[src/rtl/mxrv_csr_access.sv]
// mxrv_csr_access: Zicsr read-modify-write sequencer on the shared CSR file port.
// Define CSR_RDONLY_CHK_EN to trap writes into the read-only CSR space (addr[11:10]==2'b11).
module mxrv_csr_access #(
    parameter int ADDR_W = 12,
    parameter int DATA_W = 32
) (
    input  logic              clk,
    input  logic              rst_n,
    input  logic              start_i,
    output logic              ready_o,
    input  logic [2:0]        funct3_i,
    input  logic [4:0]        rd_idx_i,
    input  logic [4:0]        rs1_idx_i,
    input  logic [DATA_W-1:0] rs1_data_i,
    input  logic [ADDR_W-1:0] csr_addr_i,
    input  logic              kill_i,
    output logic [ADDR_W-1:0] csr_addr_o,
    output logic              csr_we_o,
    output logic [DATA_W-1:0] csr_wdata_o,
    input  logic [DATA_W-1:0] csr_rdata_i,
    output logic              wb_valid_o,
    input  logic              wb_ready_i,
    output logic [4:0]        wb_rd_o,
    output logic              wb_we_o,
    output logic [DATA_W-1:0] wb_data_o,
    output logic              illegal_o,
    output logic              retire_o
);
`ifdef CSR_RDONLY_CHK_EN
    localparam bit RO_CHK = 1'b1;
`else
    localparam bit RO_CHK = 1'b0;
`endif
    typedef enum logic [2:0] {IDLE, READ, CAPT, WRITE, RESP} state_t;
    state_t state, state_nx;
    logic [1:0]        op_q;
    logic [4:0]        rd_q;
    logic [ADDR_W-1:0] addr_q;
    logic [DATA_W-1:0] opv_q, old_q, new_val, in_op;
    logic              ill_q, skip_wr_q;
    logic              in_rw, in_bad, in_wr, in_ro, accept;
    assign in_op  = funct3_i[2] ? DATA_W'(rs1_idx_i) : rs1_data_i;
    assign in_rw  = funct3_i[1:0] == 2'b01;
    assign in_bad = funct3_i[1:0] == 2'b00;
    assign in_wr  = in_rw | (rs1_idx_i != 5'd0);
    assign in_ro  = RO_CHK & in_wr & (csr_addr_i[ADDR_W-1 -: 2] == 2'b11);
    assign accept = start_i & (state == IDLE);
    always_ff @(posedge clk or negedge rst_n) begin
        if (!rst_n) begin
            state     <= IDLE;
            op_q      <= '0;
            rd_q      <= '0;
            addr_q    <= '0;
            opv_q     <= '0;
            old_q     <= '0;
            ill_q     <= 1'b0;
            skip_wr_q <= 1'b0;
        end else begin
            state <= state_nx;
            if (accept) begin
                op_q      <= funct3_i[1:0];
                rd_q      <= rd_idx_i;
                addr_q    <= csr_addr_i;
                opv_q     <= in_op;
                old_q     <= '0;
                ill_q     <= in_bad | in_ro;
                skip_wr_q <= !in_wr;
            end
            if (state == CAPT) old_q <= csr_rdata_i;
        end
    end
    // Illegal funct3 and a read-free trapped write both answer immediately
    always_comb begin
        state_nx = state;
        case (state)
            IDLE:    if (start_i) state_nx = in_bad ? RESP : (in_rw && rd_idx_i == 5'd0) ? (in_ro ? RESP : WRITE) : READ;
            READ:    state_nx = kill_i ? IDLE : CAPT;
            CAPT:    state_nx = kill_i ? IDLE : (skip_wr_q | ill_q) ? RESP : WRITE;
            WRITE:   state_nx = RESP;
            RESP:    state_nx = wb_ready_i ? IDLE : RESP;
            default: state_nx = IDLE;
        endcase
    end
    assign new_val     = op_q == 2'b01 ? opv_q : op_q == 2'b10 ? (old_q | opv_q) : (old_q & ~opv_q);
    assign ready_o     = state == IDLE;
    assign csr_addr_o  = state == IDLE ? '0 : addr_q;
    assign csr_we_o    = state == WRITE;
    assign csr_wdata_o = state == WRITE ? new_val : '0;
    assign wb_valid_o  = state == RESP;
    assign wb_rd_o     = rd_q;
    assign wb_we_o     = wb_valid_o & (rd_q != 5'd0) & !ill_q;
    assign wb_data_o   = wb_valid_o ? old_q : '0;
    assign illegal_o   = wb_valid_o & ill_q;
    assign retire_o    = wb_valid_o & wb_ready_i;
endmodule

[config.mk]
export PLATFORM = ihp-sg13g2
export DESIGN_NAME = mxrv_csr_access
export DESIGN_NICKNAME = d
export VERILOG_FILES = /design/src/rtl/mxrv_csr_access.sv
export SDC_FILE = /design/constraint.sdc
export NUM_CORES = 1
export LEC_CHECK = 0
export BUFFER_PORTS_ARGS = -buffer_cell sg13g2_buf_2
export CAP_MARGIN = 40
export CORE_ASPECT_RATIO = 0.5
export CORE_MARGIN = 30
export CORE_UTILIZATION = 27
export CTS_CLUSTER_DIAMETER = 100
export DETAILED_ROUTE_END_ITERATION = 12
export HOLD_SLACK_MARGIN = 0.12
export SETUP_SLACK_MARGIN = 0.15
export SLEW_MARGIN = 20
export SYNTH_ARGS = -nofsm -noshare
export SYNTH_HDL_FRONTEND = slang
export SYNTH_SLANG_ARGS = --single-unit
[constraint.sdc]
create_clock -name clk -period 2.1 [get_ports clk]
set_input_delay 0 -clock clk [delete_from_list [all_inputs] [get_ports clk]]
set_output_delay 0 -clock clk [all_outputs]
set_load 0.02 [all_outputs]
==> results of run 1 <==
-- per-layer routing --
layer	part of all wire, %	wire length, um
Metal5	0	0
Metal2	63	16800
Metal4	3.4	898
Metal3	33	8850
-- through the flow --
stage | util [%] | instance area (um^2) | total power, mW
CTS | 40.9 | 13100 | 7.85
floorplan | - | 8890 | 5.23
global placement | 33.2 | 10600 | 5.93
finish | 40.9 | 13100 | 7.81
detailed placement | 33.2 | 10600 | 6.00
global route | 40.9 | 13100 | 8.22
-- cell usage after synthesis, drive strengths merged --
library cell,n
mux2,19
a21oi,7
dfrbpq,88
and2,67
a22oi,1
a21o,33
or4,1
nand3,1
buf,42
nor2,34
nand3b,2
nor2b,22
inv,4
nor4,3
xnor2,32
o21ai,67
nand2,68
nor3,36
nand2b,28
or3,2
-- sequential cells by signal (all words and copies together), names as in the netlist --
name,count
state,3
ill_q,1
skip_wr_q,1
opv_q,32
op_q,2
wb_rd_o,5
addr_q,12
old_q,32
-- kinds of logic (layout without fill, tap and decap cells) --
group | count (synthesis) | count (layout)
buf+inv | 46 | 377
compound gates | 108 | 108
flops | 88 | 88
xor+xnor | 32 | 32
mux | 19 | 19
simple gates | 264 | 264
-- how the worst min path moves through the flow --
stage / from / end / slack (ps) / cells after the start
after floorplan: rst_n / addr_q[0] / 100 / 0
after global placement: rs1_data_i[5] / opv_q[5] / 180 / 3
after detailed placement: rs1_data_i[11] / opv_q[11] / 180 / 3
after CTS: funct3_i[2] / opv_q[10] / 120 / 4
after global routing: funct3_i[2] / opv_q[10] / 160 / 4
final: funct3_i[2] / opv_q[10] / 130 / 4
-- worst register-to-register path: stages (launching register included) --
cell and delay, ps:
dfrbpq_1 230, nor3_2 190, nand2_1 160, buf_1 210, nor4_2 160, dlygate4sd3_1 400
a21o_1 70
-- power groups by stage --
stage	combinational [mW]	sequential [mW]	clock, mW
2_1_floorplan	1.77	3.47	0
3_3_place_gp	2.37	3.56	0
3_5_place_dp	2.42	3.58	0
4_1_cts	2.57	3.56	1.71
5_1_grt	2.82	3.63	1.77
6_report	2.57	3.56	1.68
-- layout make-up --
class | count | area [um^2]
inverter | 4 | 21.8
multi-input combinational | 423 | 4170
clock inverter | 8 | 43.5
fill | 1932 | 18900
sequential | 88 | 4310
clock buffer | 17 | 749
timing repair buffer | 348 | 3780
-- cell usage in the layout (no fill, tap or decap), drive strengths merged, types with 22 or more instances in the layout --
cell type / synthesis / routed
nand2: 68 / 68
a21o: 33 / 33
nor2b: 22 / 22
dfrbpq: 88 / 88
nor3: 36 / 36
o21ai: 67 / 67
buf: 42 / 263
dlygate4sd3: 0 / 102
nor2: 34 / 34
and2: 67 / 67
nand2b: 28 / 28
xnor2: 32 / 32
-- repair_timing --
action	in CTS	in global routing
gates resized for setup	0	0
hold buffers	102	0
endpoints found under the setup margin	0	0
hold endpoints to repair	91	0
==> key figures, run 1 <==
STA
  • Setup ws final: between 300 and 400 ps
  • Max frequency: between 500 and 600 MHz
  • Final hold violations: 0
  • Setup Skew: between 4 and 5 ps
  • Finish-stage setup viols: 0
  • Final min period: 1710 ps
  • Slew headroom: ~80%
  • Pins over their fanout limit: 1
  • Least-Margin Pin Slew: about 540 ps
  • Final slew viol count: 0
  • Unrepaired setup endpoints after global routing: no
  • Setup TNS: 0 ps
  • Hold WS: roughly 130 ps
  • Fin crit share: 81.4%

Routing
  • Iteration-0 DRC Markers: 300
  • Vias per cell: roughly 5.6
  • Total Wirelength: 26600 um
  • TritonRoute pass-1 iters: 7
  • Via count: roughly 5000
  • Routed len/inst: 29.9 um
  • # DRC: 0
  • Routed Antenna Nets: 0

Finish
  • Layout Cells excl Fill: 888
  • Share of cells above drive strength 1: between 20% and 30%
  • Layout Area Growth over Synthesis: 47.0%
  • # diodes: 0
  • Final Net Count: between 900 and 1000

Synth
  • #FFs+latches synth: 88
  • Area leader, netlist: dfrbpq_1
  • Top cells by area, synth: dfrbpq_1, and2_1, o21ai_1
  • Post-synthesis xor/xnor area fraction: under 10%
  • Yosys warns: 1
  • Sequential area share after synthesis: around half
  • Compound-gate portion of the synthesized area: 12.4%
  • Largest family of logic cells by synthesized area: simple AND/OR/NAND/NOR gates
  • Share of the synthesized area in the top cell type: between 40% and 50%
  • Cells after Synth: around 560
  • Post-Syn Area: slightly below 0.009 mm^2
  • Unique masters post-synth: 26
  • Simple-gate share of the synthesized area: 25.3%
  • Synthesized Nets: about 650
  • Avg Cell Area, Syn: ~16 um^2
  • Proportion of synthesized area in mux cells: 3.88%

Clocking
  • Clock buffer depth: 2
  • H-tree depth: 4
  • Sink Count: 88
  • CTS Buf Count: 17
  • CTS root buf: buf_8
  • Post-CTS setup buffers: 0
  • CTS tree: built
  • Clock Latency Late Sink: 290 ps
  • Clock edge transition at the registers on the reported setup and hold paths: around 30 ps

Worst setup path
  • Cells on worst reg2reg path: 6
  • Worst path depth: 6
  • Top delay family on crit path: buffers and inverters
  • Reg2reg end: skip_wr_q
  • Crit path launch: state[2]
  • Reg2reg setup slack: around 560 ps
  • Worst r2r src: state[0]
  • Most used cell, CP: buf_1
  • Crit path max-delay cell type: nor3_1
  • Critical Path Fanout Max: 8
  • Buf/Inv on CP: 4
  • CP endpoint kind: output pin
  • Path type of the worst setup path: reg2out
  • Crit path DAT: 1710 ps
  • Worst endpoint required time: approximately 2100 ps
  • Critical path's largest stage delay: between 400 and 500 ps
  • Worst Setup EP: wb_data_o[4]
  • Crit path launch type: flop
  • Worst-path cell chain: inv_1, nor3_1, buf_1, buf_1, and2_1, buf_2

GRT
  • Metal3 global-route usage: under 10%
  • GR Util Metal4: less than 1%
  • GRT overflow: 0
  • GRT Metal2 Usage: ~17%
  • Most Crowded Layer GR: Metal2
  • Initial antenna violation count: 0
  • Total track usage: a little under 6%
  • First-pass GRT wire length: approximately 39000 um
  • Pin count of the biggest net entering global routing: 17
  • Number of global-route vias before repair: approximately 5000

Die
  • Die Height: roughly 190 um
  • Core Region: roughly 0.032 mm^2
  • I/O pin total: about 180
  • Die X: ~320 um
  • Tapcells: 0
  • Floorplan row count: 33
  • Initial core utilization: between 20% and 30%
  • Die area: between 0.05 and 0.06 mm^2

Placed design
  • Placed cells: between 700 and 800
  • DP Worst Slack: 649 ps
  • Dpl hpwl: about 21000 um
  • Port-buffer cells: 180
  • Routability cong.: ~0.51

Power
  • Leak: ~1300 nW
  • Flop pwr share: between 40% and 50%
  • P_int: 5.53 mW
  • Peak supply drop: around 7200 uV
  • NetSw: about 2.3 mW
  • Clock share of power: 21.6%
  • Net Sw Frac: ~29%
  • Pwr dens: about 600 mW/mm^2
  • Power share of the combinational group: approximately 33%

Worst hold path
  • Min-delay worst type: in2reg

Outcome
  • Failing checks: fanout limit
  • Status: finished, violations left

Job
  • MaxCap Viol Count: 0
(Power assumes the default switching activity.)
==> inputs of run 2 (changes only) <==
Clock period 2.1 ns to 1.6 ns, I/O delays scaled along.
==> run 2 against run 1 <==
The flow still finishes with violations (fanout limit). Non-clock buffer count up 7. Final cell count increased by 0.79%. First-iteration DRC count is 38% higher. Die area did not move. Total power up 33%. Design area rose by 0.78%. Clock skew is 0.76 ps lower. Sequential power grew 32%. Core utilization grew 0.32 points. Global-route usage grew 0.18 points. Flip-flop and latch count unchanged. Hold slack better by 3.8 ps.
==> key figures, run 2 (synthesis results as in run 1) <==
Outcome
  • Status: finished, violations left
  • Failing checks: fanout limit

Die
  • Floorplan row count: 33
  • Initial core utilization: 27.8%
  • Core Region: approximately 0.032 mm^2
  • Die X: approximately 320 um
  • I/O pin total: 181
  • Die area: 0.0596 mm^2
  • Tapcells: 0
  • Die Height: around 190 um

Routing
  • Routed len/inst: 30.7 um
  • Routed Antenna Nets: 0
  • # DRC: 0
  • TritonRoute pass-1 iters: 5
  • Vias per cell: ~5.8
  • Total Wirelength: 27400 um
  • Iteration-0 DRC Markers: 415
  • Via count: slightly above 5000

Finish
  • Commonest non-fill, non-tap cell in the layout: buf_2
  • Most frequent cells in the layout: buf_2, dlygate4sd3_1, dfrbpq_1
  • Multi-input combinational cell area: 0.00418 mm^2
  • Post-route cell area: about 0.013 mm^2
  • Final Net Count: 983
  • Final Util: between 40% and 50%
  • Share of cells above drive strength 1: 23.7%
  • Layout Area Growth over Synthesis: 48.2%
  • # diodes: 0
  • Fillcell total: approximately 2000
  • Biggest regs: old_q (32), opv_q (32), addr_q (12)
  • Register area: between 0.004 and 0.005 mm^2

Placed design
  • Port-buffer cells: between 150 and 200
  • Routability cong.: just over 0.5
  • DP Worst Slack: between 300 and 400 ps
  • Dpl hpwl: ~21000 um
  • Placed inst area: between 0.01 and 0.015 mm^2

Power
  • Peak supply drop: between 15000 and 20000 uV
  • Leak: around 1300 nW
  • Pwr dens: approximately 780 mW/mm^2
  • Total power: a little over 10 mW

GRT
  • Pin count of the biggest net entering global routing: 17
  • Initial antenna violation count: 0
  • Total track usage: between 5 and 6%
  • First-pass GRT wire length: 39700 um
  • GRT overflow: 0
  • Number of global-route vias before repair: between 5000 and 6000

STA
  • Fin crit share: 85.7%
  • Unrepaired setup endpoints after global routing: no
  • Max frequency: approximately 730 MHz
  • Slew headroom: 88.5%
  • Setup TNS: 0 ps
  • Pins over their fanout limit: 1
  • Final slew viol count: 0
  • Setup Skew: 3.41 ps
  • Final hold violations: 0
  • Least-Margin Pin Slew: about 290 ps
  • Finish-stage setup viols: 0
  • Final min period: ~1400 ps
  • Setup ws final: roughly 230 ps

Worst setup path
  • Critical Path Fanout Max: 6
  • Worst-path cell chain: nor2b_2, nor2b_1, nand3b_1, a22oi_1, dlygate4sd3_1
  • Critical path's largest stage delay: 380 ps
  • CP endpoint kind: flop
  • Buf/Inv on CP: 1
  • Crit path DAT: approximately 1600 ps
  • Crit path launch type: flop
  • Crit path max-delay cell type: dlygate4sd3_1
  • Top delay family on crit path: simple AND/OR/NAND/NOR gates
  • Path type of the worst setup path: reg2reg
  • Worst endpoint required time: about 1800 ps

Clocking
  • Clock buffer depth: 2
  • Sink Count: between 80 and 90
  • CTS tree: built
  • CTS root buf: buf_8
  • CTS Buf Count: 17
  • Clock Latency Late Sink: 290 ps
  • Clock edge transition at the registers on the reported setup and hold paths: around 30 ps
  • H-tree depth: 4

Worst hold path
  • Min-delay worst type: in2reg

Job
  • MaxCap Viol Count: 0
run 2: stage by stage:
stage | cells | hold WS (ps)
floorplan | 557 | 95.5
global placement | 767 | 176
detailed placement | 767 | 177
CTS | 895 | 121
global route | 895 | 160
finish | 895 | 134
run 2: metal layers:
metal,up-vias,GRT usage (%),routed length [um]
Metal1,2573,-,-
Metal2,2418,17.5,17300
Metal3,176,7.21,9030
Metal4,0,0.177,1130
Metal5,-,0,0
run 2: path summary, 6_finish.rpt:
kind	startpoint	endpoint	slack (ps)	depth (start not counted)
setup / recovery	state[1]	state[0]	230	5
hold / removal	funct3_i[2]	opv_q[13]	130	4
setup reg to reg	state[1]	state[0]	230	5
hold reg to reg	addr_q[11]	addr_q[11]	310	1
max in group asynchronous	rst_n	opv_q[6]	740	4
min in group asynchronous	rst_n	opv_q[25]	340	2
run 2: worst reg2reg max path: cells and delay by family, from the launching register on:
kind            cells  stage delay [ps]
buf+inv             1              380
flops               1              230
compound gates      1               90
simple gates        3              560
run 2: cell type report:
| class | count | share of cell area [%] |
|---|---|---|
| inverter | 4 | 0.165 |
| timing repair buffer | 355 | 29.4 |
| sequential | 88 | 32.7 |
| multi-input combinational | 423 | 31.7 |
| clock buffer | 17 | 5.69 |
| clock inverter | 8 | 0.330 |
run 2: where the power goes:
group	internal (mW)	switching, mW
clock	1.51	0.693
combinational	1.62	1.83
sequential	4.17	0.519
total	7.30	3.04
run 2: repair_timing:
| item | 4_1_cts | 5_1_grt |
|---|---|---|
| endpoints found under the setup margin | 8 | 30 |
| hold buffers | 103 | 0 |
| gates resized for setup | 2 | 6 |
| setup buffers | 0 | 0 |
| hold endpoints to repair | 91 | 0 |
